## src/rtl/simon_game_ctrl.sv

```systemverilog
// Simon memory-game controller: loads a 32-step colour sequence, plays it back
// one extra step per round, and checks the player's presses against it.
module simon_game_ctrl #(
  parameter int SHOW_ON  = 4,
  parameter int SHOW_OFF = 2,
  parameter int TIMEOUT  = 64
) (
  input  logic       clk,
  input  logic       rst_n,
  input  logic       start,
  input  logic [3:0] colour_in,
  input  logic       mem_load,
  input  logic [7:0] mem_in,
  output logic       gen_en,
  output logic [3:0] colour_out,
  output logic [5:0] round,
  output logic [2:0] state,
  output logic       win,
  output logic       lose
);

  typedef enum logic [2:0] {
    IDLE  = 3'd0,
    LOAD  = 3'd1,
    SHOW  = 3'd2,
    INPUT = 3'd3,
    WIN   = 3'd4,
    LOSE  = 3'd5
  } state_e;

  localparam int SW = $clog2(SHOW_ON + SHOW_OFF + 1);
  localparam int TW = $clog2(TIMEOUT + 1);
  localparam logic [SW-1:0] PH_LAST = SW'(SHOW_ON + SHOW_OFF - 1);
  localparam logic [SW-1:0] PH_ON   = SW'(SHOW_ON);
  localparam logic [TW-1:0] TO_LAST = TW'(TIMEOUT - 1);

  function automatic logic [3:0] dec(input logic [1:0] c);
    case (c)
      2'b00:   dec = 4'b0001;
      2'b01:   dec = 4'b0010;
      2'b10:   dec = 4'b0100;
      default: dec = 4'b1000;
    endcase
  endfunction

  state_e          state_q;
  logic [2:0]      byte_cnt_q;
  logic [4:0]      idx_q;
  logic [SW-1:0]   ph_q;
  logic [TW-1:0]   timer_q;
  logic [5:0]      round_q;
  logic            gen_en_q;
  logic [3:0]      colour_q;
  logic            start_prev_q;
  logic [3:0]      cin_prev_q;
  logic [1:0]      steps_q [32];

  logic          start_ev, press_ev, step_hit, last_step;
  logic [1:0]    cur_step;
  logic [SW-1:0] ph_d;

  assign start_ev  = start & ~start_prev_q;
  assign press_ev  = (colour_in != 4'b0000) && (cin_prev_q == 4'b0000);
  assign cur_step  = steps_q[idx_q];
  assign step_hit  = $onehot(colour_in) && (colour_in == dec(cur_step));
  assign last_step = ({1'b0, idx_q} == (round_q - 6'd1));
  assign ph_d      = ph_q + SW'(1);

  // Step storage is deliberately unreset; LOAD always rewrites all 32 steps.
  always_ff @(posedge clk) begin
    if (state_q == LOAD && mem_load) begin
      for (int j = 0; j < 4; j++) steps_q[{byte_cnt_q, 2'(j)}] <= mem_in[2*j +: 2];
    end
  end

  always_ff @(posedge clk) begin
    if (!rst_n) begin
      state_q      <= IDLE;
      byte_cnt_q   <= '0;
      idx_q        <= '0;
      ph_q         <= '0;
      timer_q      <= '0;
      round_q      <= '0;
      gen_en_q     <= 1'b0;
      colour_q     <= '0;
      start_prev_q <= 1'b0;
      cin_prev_q   <= '0;
    end else begin
      start_prev_q <= start;
      cin_prev_q   <= colour_in;
      case (state_q)
        IDLE, WIN, LOSE: begin
          if (start_ev) begin
            state_q    <= LOAD;
            byte_cnt_q <= '0;
            gen_en_q   <= 1'b1;
            colour_q   <= '0;
          end
        end
        LOAD: begin
          if (mem_load) begin
            byte_cnt_q <= byte_cnt_q + 3'd1;
            if (byte_cnt_q == 3'd7) begin
              state_q  <= SHOW;
              gen_en_q <= 1'b0;
              round_q  <= 6'd1;
              idx_q    <= '0;
              ph_q     <= '0;
              colour_q <= dec(steps_q[0]);
            end
          end
        end
        SHOW: begin
          if (ph_q == PH_LAST) begin
            ph_q <= '0;
            if (last_step) begin
              state_q  <= INPUT;
              idx_q    <= '0;
              timer_q  <= '0;
              colour_q <= '0;
            end else begin
              idx_q    <= idx_q + 5'd1;
              colour_q <= dec(steps_q[idx_q + 5'd1]);
            end
          end else begin
            ph_q     <= ph_d;
            colour_q <= (ph_d < PH_ON) ? dec(cur_step) : 4'b0000;
          end
        end
        INPUT: begin
          colour_q <= colour_in;
          timer_q  <= timer_q + TW'(1);
          // A press wins over a timeout landing in the same cycle.
          if (press_ev) begin
            if (step_hit) begin
              timer_q <= '0;
              if (!last_step) begin
                idx_q <= idx_q + 5'd1;
              end else if (round_q == 6'd32) begin
                state_q  <= WIN;
                colour_q <= 4'b1111;
              end else begin
                state_q  <= SHOW;
                round_q  <= round_q + 6'd1;
                idx_q    <= '0;
                ph_q     <= '0;
                colour_q <= dec(steps_q[0]);
              end
            end else begin
              state_q  <= LOSE;
              colour_q <= '0;
            end
          end else if (timer_q == TO_LAST) begin
            state_q  <= LOSE;
            colour_q <= '0;
          end
        end
        default: state_q <= IDLE;
      endcase
    end
  end

  assign gen_en     = gen_en_q;
  assign colour_out = colour_q;
  assign round      = round_q;
  assign state      = state_q;
  assign win        = (state_q == WIN);
  assign lose       = (state_q == LOSE);

endmodule

```

## config.mk

```make
export PLATFORM = ihp-sg13g2
export DESIGN_NAME = simon_game_ctrl
export DESIGN_NICKNAME = d
export VERILOG_FILES = /design/src/rtl/simon_game_ctrl.sv
export SDC_FILE = /design/constraint.sdc
export NUM_CORES = 1
export LEC_CHECK = 0
export ABC_AREA = 1
export BUFFER_PORTS_ARGS = -buffer_cell sg13g2_buf_2
export CAP_MARGIN = 20
export CORE_MARGIN = 20
export CORE_UTILIZATION = 47
export CTS_BUF_LIST = sg13g2_buf_4 sg13g2_buf_8 sg13g2_buf_16
export CTS_CLUSTER_SIZE = 7
export DETAILED_ROUTE_END_ITERATION = 7
export PLACE_DENSITY = 0.65
export SYNTH_ARGS = -nofsm -noshare
export SYNTH_HDL_FRONTEND = slang
export SYNTH_SLANG_ARGS = --single-unit
export TNS_END_PERCENT = 5
```

## constraint.sdc

```tcl
create_clock -name clk -period 2.9 [get_ports clk]
set_clock_uncertainty 0.1 [all_clocks]
set_input_delay 0.145 -clock clk [delete_from_list [all_inputs] [get_ports clk]]
set_output_delay 0.145 -clock clk [all_outputs]
set_load 0.02 [all_outputs]
```

Word-level counts from Yosys, hierarchy flattened --
Memories as Yosys holds them, arrays and structs flattened. A register that Yosys moved wholly into a read port is not among the register bits. Cells that the tools add are included.
Cells by class: add/sub/neg operators 9, multiply operators 0, div/mod/pow operators 0, $lt $le $gt $ge 1, equality and inequality tests 30, shifts and indexed selects 0, muxes and demuxes 66, bitwise operators 2, reductions and logical operators 23
Operators with widths (count):
- $mux 3 | 19
- $mux 5 | 10
- $mux 4 | 11
- $mux 6 | 6
- $pmux 4 s3 | 3
- $mux 7 | 4
- $reduce_and 7->1 | 4
- $ne 2x2->1 const B | 8
- $pmux 4 s4 | 1
- $pmux 5 s3 | 1
- $pmux 7 s2 | 1
- $eq 3x3->1 const B | 4
- $pmux 3 s4 | 1
- $pmux 6 s2 | 1
- $pmux 3 s3 | 1
- $reduce_and 4->1 | 2
- $reduce_bool 4->1 | 2
- $add 7x1->7 const B | 1
- $eq 7x6->1 const B | 1
- $add 3x1->3 const B | 2
- $add 6x1->6 const B | 1
- $eq 2x1->1 const B | 3
- $eq 2x2->1 const B | 3
- $eq 3x1->1 const B | 2
- other kinds (25) | 39
Word-level totals: register bits after elaboration 37, latch bits 0, bits in writable memories 64, bits in read-only memories 0, bits of input ports 16, output and inout port bits 16, logic and storage cells 142, memories 1
Memory list:
- steps_q | depth 32, width 2, rd ports 3, clocked after memory_dff 1, wr ports 4, RTL line 56 | logic [1:0] steps_q [32];

Logic depth before layout (Yosys ltp) --
Gate-level depths: netlist of the first run.
depth after elaboration 9, gate-level depth with buffers 22, depth with buffers taken out 20

Worst setup path before layout of the first run --
No wires, ideal clock.
kind register -> register, start point register with a tool-made name, end point register with a tool-made name, setup time 0.129 ns, arrival time 1.466 ns, data required time 2.671 ns, setup slack 1.205 ns, cell stages (with the launch flop) 21, buffers on the path 3, period minus slack after synthesis 1.695 ns, cell sequence dfrbpq_1 > buf_16 > buf_8 > nor2b_2 > nand2_1 > nand3_1 > nand3_1 > nand2_1 > nand2_1 > nand2_2 > nand2_2 > nand2_1 > nand2_2 > nor2_2 > nand3_1 > buf_4 > nand2_2 > nand2_2 > inv_2 > nor2_1 > nor3_2

==> flow_summary.ini, run 1 <==
[outcome]
status = finished with violations
violations = fanout limit

[clock_tree]
postCtsSetupRepairBufs = 0
cts_buffers = 17
clock-root-buffer = buf_8
cts.path.max_buffers = 2
cts_tree = done
cts.sinks = 106
h-tree-depth = 4
clk_pin_slew_ns = 0.03
clock_latency_ns = 0.30

[power_and_ir_drop]
leakage_nw = 745
peakVddDrop_uv = 10100
totalPowerFinal_mw = 5.48
power_density_nw_per_um2 = 405

[critical_path]
slowest_delay_ns = 0.24
crit_arrival_ns = 2.47
cp_max_fo = 8
required_ns = 2.95
cp-end-kind = flop
reg2reg_depth = 21
critPathKind = reg2reg
r2r_slack_ns = 0.48
path_cells = buf_1 > buf_1 > nor2_1 > nor2b_2 > nand2_1 > nand3_1 > nand3_1 > nand2_1 > nand2_1 > nand2_2 > nand2_2 > nand2_1 > nand2_2 > nor2_2 > nand3_1 > nand2_2 > nand2_2 > buf_1 > inv_2 > nor2_1 > nor3_2
worstSetupStartpointType = flop
path_common_cell = nand2_2
cp_slowest_cell = dfrbpq_1

[sta]
final.setup.tns_ns = 0
grt_setup_unrepaired = false
maxSlewHeadroom = 0.818
clock.fmax_ghz = 0.414
finalHoldViolCount = 0
setup_viol = 0
slew_violations = 0
drv_fanout = 1
period_needed_ns = 2.42
worstMarginPinSlew_ns = 0.458
period_share = 0.834

[drt]
drtPass1Iterations = 5
drt.antenna.violating_nets = 0
vias = 5925
avgViaCountPerCell = 5.64
wl_per_cell_um = 23.0
drcViolationCount = 0
routed_wl_um = 24100
drtIter0Drc = 234

[floorplanning]
die_area_um2 = 39700
coreArea_um2 = 24600
die_y_um = 199
fp-row-count = 41
fp.dieW_um = 199
start_util = 0.484
ios = 32
tap_cells = 0

[cells_and_area]
area_growth_syn_to_layout_pct = 13.4
antenna_cells = 0
final_nets = 1063
layout-drive-gt1-share = 0.0809
register_area_um2 = 5190
multi_input_area_um2 = 5550
num-fill-cells = 1442

[logic_synthesis]
ys_seq_elements = 106
synthesis.instances = 886
ys_seq_area_frac = 0.435
synth.avg_cell_area_um2 = 13.5
synth_ff_type = dfrbpq_1
yosysWarnings = 1
synthesis.area_um2 = 11900
yosysTopAreaCellShare = 0.435
synth_area_leaders = dfrbpq_1 44%, nand2_1 14%, nand3_1 7.1%, o21ai_1 7.0%, inv_1 3.8%
synthDistinctLibCells = 32
synth_top_area_cell = dfrbpq_1

[placement]
globalplace.congestion = 0.504
dp_hpwl_um = 18700
io_buffers = 31

[global_routing]
antenna_found_initial = 0
track_usage = 0.0839
grt_pass1_wl_um = 37700
grt.overflow.total = 0
grt_max_degree = 17
grt_pass1_vias = 5968

[flow_run]
cap_violations = 0

[worst_hold_path]
hold_path_class = in2reg
-- per-layer routing --
layer   share of wire  wire [um]  GRT usage  up-vias
Metal1              -          -          -     3179
Metal2           0.47      11400      0.184     2639
Metal3           0.50      12100      0.154      104
Metal4          0.027        648          0        3
Metal5         0.0018         44          0        -
-- state kept, by name (all words and copies together) (netlist names), 4 cells and up, named ones only --
| signal | count |
|---|---|
| idx_q | 5 |
| steps_q | 64 |
| colour_out | 4 |
| cin_prev_q | 4 |
| round | 6 |
| timer_q | 7 |
-- final cells by class --
cell class              count  share of cell area
clock inverters             6             0.00242
clock buffers              17              0.0554
inverters                  88              0.0377
tie cells                 106              0.0569
repair buffers             83              0.0533
multi-input cells         645               0.410
flip-flops and latches    106               0.384
-- power breakdown --
group	total, mW	switching, mW	internal (mW)
clock	1.27	0.434	0.832
combinational	1.74	1.14	0.593
sequential	2.47	0.147	2.33
-- Yosys cell counts (all sizes together), types with 3 or more instances --
cell    instances
nand2         243
buf            46
a21oi          42
nor2           67
nor4            3
nor3           24
xnor2          11
nand2b         27
o21ai          92
nand3          93
dfrbpq        106
nor2b          11
nand4           6
inv            88
nand3b          5
a22oi          15
-- worst min-delay path by stage --
stage	start	to	slack, ns	cells after the start
CTS	mem_load	byte_cnt_q[0]	0.06	6
floorplan	colour_in[0]	cin_prev_q[0]	0.12	2
global placement	steps_q[21][0]	steps_q[21][0]	0.18	2
global route	mem_load	byte_cnt_q[0]	0.08	6
finish	mem_load	byte_cnt_q[0]	0.08	6
detailed placement	steps_q[1][0]	steps_q[1][0]	0.18	2
-- layout by cell type, fill, tap and decap left out, drive strengths merged, types with 27 or more instances in the layout --
cell type / instances
nand2: 243
dfrbpq: 106
tiehi: 106
inv: 94
buf: 94
nand3: 93
o21ai: 92
nor2: 67
a21oi: 42
nand2b: 27
-- repair_timing --
item                                    4_1_cts  5_1_grt
hold buffers                                  6        0
resized for setup                             0        0
endpoints found under the hold margin         8        0
endpoints found under the setup margin        0        0
-- worst max-delay path: cells and delay by family, from the launching register on --
| family | cells | cell delay (ns) |
|---|---|---|
| and+or+nand+nor | 17 | 1.33 |
| buffers and inverters | 4 | 0.58 |
| DFF | 1 | 0.24 |
-- kinds of logic (layout without fill, tap and decap cells) --
kind of cell | Yosys count | count (layout) | synth area share
AOI/OAI and AO/OA | 151 | 151 | 0.118
xor gates and xnor gates | 11 | 11 | 0.0134
buffers and inverters | 134 | 194 | 0.0990
DFF | 106 | 106 | 0.435
other | 1 | 106 | 0.000608
and+or+nand+nor | 483 | 483 | 0.334
-- metrics by stage --
stage	hold WS, ns	setup WS, ns	area (um2)	util	instances
CTS	0.0608	0.519	13500	0.549	1051
finish	0.0799	0.482	13500	0.549	1051
floorplan	0.124	1.20	12700	-	991
global route	0.0792	0.231	13500	0.549	1051
detailed placement	0.182	0.532	12600	0.513	1022
global placement	0.179	0.549	12600	0.513	1022
(Power assumes the default switching activity.)
==> run 2, diff against run 1 <==
clock period = 2.35 ns   (was 2.9 ns; I/O delays follow)
==> flow_summary.ini, run 2 (synthesized netlist as in run 1, its figures left out) <==
[global_routing]
grt.overflow.total = 0
grt_max_degree = 17
antenna_found_initial = 0
track_usage = 0.0849
grt_pass1_vias = 6053
grt_pass1_wl_um = 38600

[critical_path]
critPathKind = reg2reg
r2r_slack_ns = 0.20
crit_arrival_ns = 2.23
cp-end-kind = flop
required_ns = 2.42
reg2reg_depth = 19
worstSetupStartpointType = flop
cp_max_fo = 8

[floorplanning]
ios = 32
die_y_um = 199
start_util = 0.484
coreArea_um2 = 24600
tap_cells = 0
die_area_um2 = 39700
fp.dieW_um = 199
fp-row-count = 41

[worst_hold_path]
hold_path_class = in2reg
min-delay-start = mem_load
min_delay_path_depth = 6
hold_path_end = byte_cnt_q[0]

[drt]
drcViolationCount = 0
drt.antenna.violating_nets = 0
routed_wl_um = 24300
wl_per_cell_um = 22.8
drtIter0Drc = 261
drtPass1Iterations = 4
avgViaCountPerCell = 5.60
vias = 5957

[clock_tree]
cts.path.max_buffers = 2
clock_latency_ns = 0.30
clk_pin_slew_ns = 0.03
cts.sinks = 106
clock-root-buffer = buf_8
postCtsSetupRepairBufs = 0
postCtsResizedCells = 0
h-tree-depth = 4
cts_tree = done
ctsHoldBuffers = 7
cts_buffers = 17

[cells_and_area]
area_growth_syn_to_layout_pct = 14.4
largest-register = steps_q
layout.cells.most_common_list = 228 x nand2_1, 106 x dfrbpq_1, 106 x tiehi
final_area_um2 = 13600
largest_reg_flops = 64
final_common_cell = nand2_1
layout-drive-gt1-share = 0.0846
multi_input_area_um2 = 5550
antenna_cells = 0
register_area_um2 = 5190
final_nets = 1076
num-fill-cells = 1497

[placement]
io_buffers = 31
globalplace.congestion = 0.519
dp_hpwl_um = 19000
postPlaceCellArea_um2 = 12800

[sta]
slew_violations = 0
maxSlewHeadroom = 0.861
period_share = 0.916
clock.fmax_ghz = 0.465
period_needed_ns = 2.15
setup_viol = 0
worstMarginPinSlew_ns = 0.349
grt_setup_unrepaired = false
final.setup.tns_ns = 0
finalHoldViolCount = 0
drv_fanout = 1

[power_and_ir_drop]
leakage_nw = 728
power_density_nw_per_um2 = 497
peakVddDrop_uv = 8690

[outcome]
violations = fanout limit
status = finished with violations

[flow_run]
cap_violations = 0
## run 2: worst max-delay path, cell delays in order, from the launching register on
cell	delay [ns]
dfrbpq_1	0.30
buf_1	0.22
nand2_1	0.08
nand3_1	0.06
nand2_1	0.07
nand2_1	0.04
nand3_1	0.14
nand2_1	0.07
nand2_1	0.06
nand2_2	0.06
nand2_2	0.06
nand2_1	0.05
nand2_2	0.05
nor2_2	0.06
nand3_1	0.12
nand2_2	0.07
nand2_2	0.10
buf_1	0.13
a21oi_1	0.10
nor3_2	0.06
## run 2: where the power goes
| group | internal (mW) | switching [mW] | total (mW) |
|---|---|---|---|
| clock network | 1.03 | 0.529 | 1.56 |
| registers | 2.87 | 0.196 | 3.07 |
| logic | 0.766 | 1.39 | 2.15 |
| total | 4.66 | 2.11 | 6.78 |
## run 2: metal layers
layer | routed length (um) | GRT usage
Metal5 | 0 | 0
Metal4 | 721 | 0.00113
Metal3 | 11800 | 0.148
Metal2 | 11800 | 0.195
## run 2: worst max-delay path by stage
stage | cells past startpoint | end | startpoint
finish | 19 | flop | flop
global route | 15 | colour_out[0] | idx_q[1]
CTS | 19 | idx_q[2] | flop
detailed placement | 19 | flop | flop
global placement | 20 | state[0] | flop
floorplan | 20 | flop | flop
## run 2: per-stage QoR
step / hold slack, ns / utilization / worst slack [ns] / total power, mW / instances
after global placement: 0.170 / 0.518 / 0.236 / 5.20 / 1034
after floorplan: 0.0969 / - / 0.655 / 4.83 / 991
after CTS: 0.0436 / 0.554 / 0.225 / 6.79 / 1064
after global routing: 0.0905 / 0.554 / 0.00715 / 7.16 / 1064
final: 0.0630 / 0.554 / 0.197 / 6.78 / 1064
after detailed placement: 0.174 / 0.518 / 0.240 / 5.22 / 1034
## run 2: layout make-up
cell class / instances / area share
tie: 106 / 0.0564
multi-input combinational: 645 / 0.406
inverter: 88 / 0.0374
sequential: 106 / 0.380
clock buffer: 17 / 0.0549
timing repair buffer: 96 / 0.0621
clock inverter: 6 / 0.00239
==> run 3, diff against run 2 <==
ABC_AREA = 0   (was 1)
MAX_ROUTING_LAYER = Metal4   (was default)
TNS_END_PERCENT = 30   (was 5)
==> flow_summary.ini, run 3 <==
[power_and_ir_drop]
peakVddDrop_uv = 4590
power_density_nw_per_um2 = 415
switching_share = 0.230
p_switching_mw = 1.26
power_frac_clock = 0.283
combinationalPowerShare = 0.196
p_int_mw = 4.23
seq_power_share = 0.521
leakage_nw = 720
totalPowerFinal_mw = 5.49

[cells_and_area]
final_area_um2 = 13300
area_growth_syn_to_layout_pct = 15.3
layout.cells.non_filler = 735
register_area_um2 = 5200
fin_util = 0.562
layout.cells.most_common_list = 106 x tiehi, 104 x dfrbpq_1, 101 x mux2_1
final_nets = 747
multi_input_area_um2 = 5460
antenna_cells = 0
largest_reg_flops = 64
largest-register = steps_q
num-fill-cells = 1256
final_common_cell = tiehi
layout-drive-gt1-share = 0.0966

[floorplanning]
ios = 32
die_area_um2 = 38600
tap_cells = 0
fp.dieW_um = 196
coreArea_um2 = 23600
fp-row-count = 40
die_y_um = 196
start_util = 0.487

[clock_tree]
clock_latency_ns = 0.32
clock-root-buffer = buf_8
h-tree-depth = 4
cts_tree = done
clk_pin_slew_ns = 0.03
cts.sinks = 106
cts.path.max_buffers = 2
cts_buffers = 17

[critical_path]
path_cells = buf_8 > mux2_1 > mux4_1 > mux4_1 > and2_1 > a221oi_1 > buf_1 > nor3_2 > buf_2 > buf_1 > nand2b_1 > a221oi_1
cp-end-kind = flop
slowest_delay_ns = 0.26
critPathKind = reg2reg
worstReg2RegEnd = state[0]
worstSetupStartpointType = flop
required_ns = 2.40
crit_arrival_ns = 2.26
reg2reg_depth = 12
cp_max_fo = 8
crit_end = state[0]
r2r_slack_ns = 0.14
cp_slowest_cell = mux4_1

[sta]
period_needed_ns = 2.21
finalHoldViolCount = 0
hold_slack_ns = 0.211
maxSlewHeadroom = 0.794
final.setup.tns_ns = 0
grt_setup_unrepaired = false
slew_violations = 0
worstMarginPinSlew_ns = 0.517
period_share = 0.938
setup_viol = 0
drv_fanout = 1
setup_ws_ns = 0.145
clock.fmax_ghz = 0.453

[drt]
vias = 4605
drtIter0Drc = 298
wl_per_cell_um = 28.3
drtPass1Iterations = 5
drcViolationCount = 0
drt.antenna.violating_nets = 0
avgViaCountPerCell = 6.27
routed_wl_um = 20800

[logic_synthesis]
synth_common_cells = 106 x dfrbpq_1, 101 x mux2_1, 42 x nor2_1
yosysWarnings = 1
synth_top_area_cell = dfrbpq_1
synth_area_leaders = dfrbpq_1 45%, mux2_1 16%, mux4_1 9.9%, o21ai_1 2.7%, nor2_1 2.7%
synth.avg_cell_area_um2 = 20.1
synthesis.area_um2 = 11500
yosysTopAreaCellShare = 0.452
synthDistinctLibCells = 38
synth_ff_type = dfrbpq_1
ys_seq_area_frac = 0.452
yosysMostFrequentCell = dfrbpq_1
synthesis.instances = 571
ys_seq_elements = 106

[outcome]
status = finished with violations
violations = fanout limit

[placement]
dp_hpwl_um = 15700
place_ws_ns = 0.0434
globalplace.congestion = 0.579
io_buffers = 31
dp_cells = 694
postPlaceCellArea_um2 = 12200

[global_routing]
grt_pass1_wl_um = 32600
grt_pass1_vias = 4784
antenna_found_initial = 0
grt.overflow.total = 0
grt_max_degree = 17
track_usage = 0.103

[flow_run]
cap_violations = 0

[worst_hold_path]
hold_path_class = reg2reg
## run 3: cell count changes in the layout (fill, tap and decap cells not counted), sizes merged, moves of 10 or more
cell	previous run	this run
inv	94	25
a22oi	15	3
mux4	0	30
o21ai	92	34
nand3	93	14
nand2b	27	7
buf	106	96
a21oi	42	25
mux2	0	101
nand2	243	34
nor2	67	42
## run 3: cell type report
class	count	share of cell area
Tie cell	106	0.0580
Clock inverter	6	0.00246
Sequential cell	106	0.392
Multi-Input combinational cell	387	0.412
Clock buffer	17	0.0565
Inverter	19	0.00780
Timing Repair Buffer	94	0.0712
## run 3: power by group through the flow
stage	Combinational [mW]	Clock [mW]	Sequential (mW)
6_report	1.08	1.56	2.86
5_1_grt	1.18	1.66	2.88
4_1_cts	1.06	1.58	2.86
3_5_place_dp	1.04	0	2.88
3_3_place_gp	1.02	0	2.88
2_1_floorplan	0.837	0	2.84
## run 3: timing repair
| action | 4_1_cts | 5_1_grt |
|---|---|---|
| endpoints found under the hold margin | 69 | 0 |
| endpoints found under the setup margin | 0 | 27 |
| gates resized for setup | 0 | 10 |
| hold buffers | 15 | 0 |
| setup buffers | 0 | 3 |
## run 3: metal layers
layer	vias to the layer above	GRT usage	wire [um]
Metal5	-	-	0
Metal4	0	0.000918	712
Metal3	115	0.111	8580
Metal2	2124	0.194	11500
Metal1	2366	-	-
## run 3: how the worst min path moves through the flow
stage	from	end	cells past startpoint
3_3_place_gp	start	start_prev_q	3
2_1_floorplan	colour_in[0]	cin_prev_q[0]	1
6_report	gen_en	gen_en	2
4_1_cts	gen_en	gen_en	2
3_5_place_dp	start	start_prev_q	3
5_1_grt	colour_in[1]	cin_prev_q[1]	3
## run 3: worst max-delay path: cells and delay by family (launching register included)
family	cells	cell delay (ns)
simple gates	3	0.25
mux	3	0.67
compound gates	2	0.32
buf+inv	4	0.48
flops	1	0.24
## run 3: cells by family (layout without fill, tap and decap cells)
group                  Yosys count  count (layout)  share of synthesized area
AND/OR/NAND/NOR                167             167                      0.132
flip-flops                     106             106                      0.452
multiplexers                   131             131                      0.259
XOR/XNOR                        15              15                     0.0189
buffers and inverters           77             136                     0.0729
other                            1             106                   0.000631
AO/OA/AOI/OAI                   74              74                     0.0650
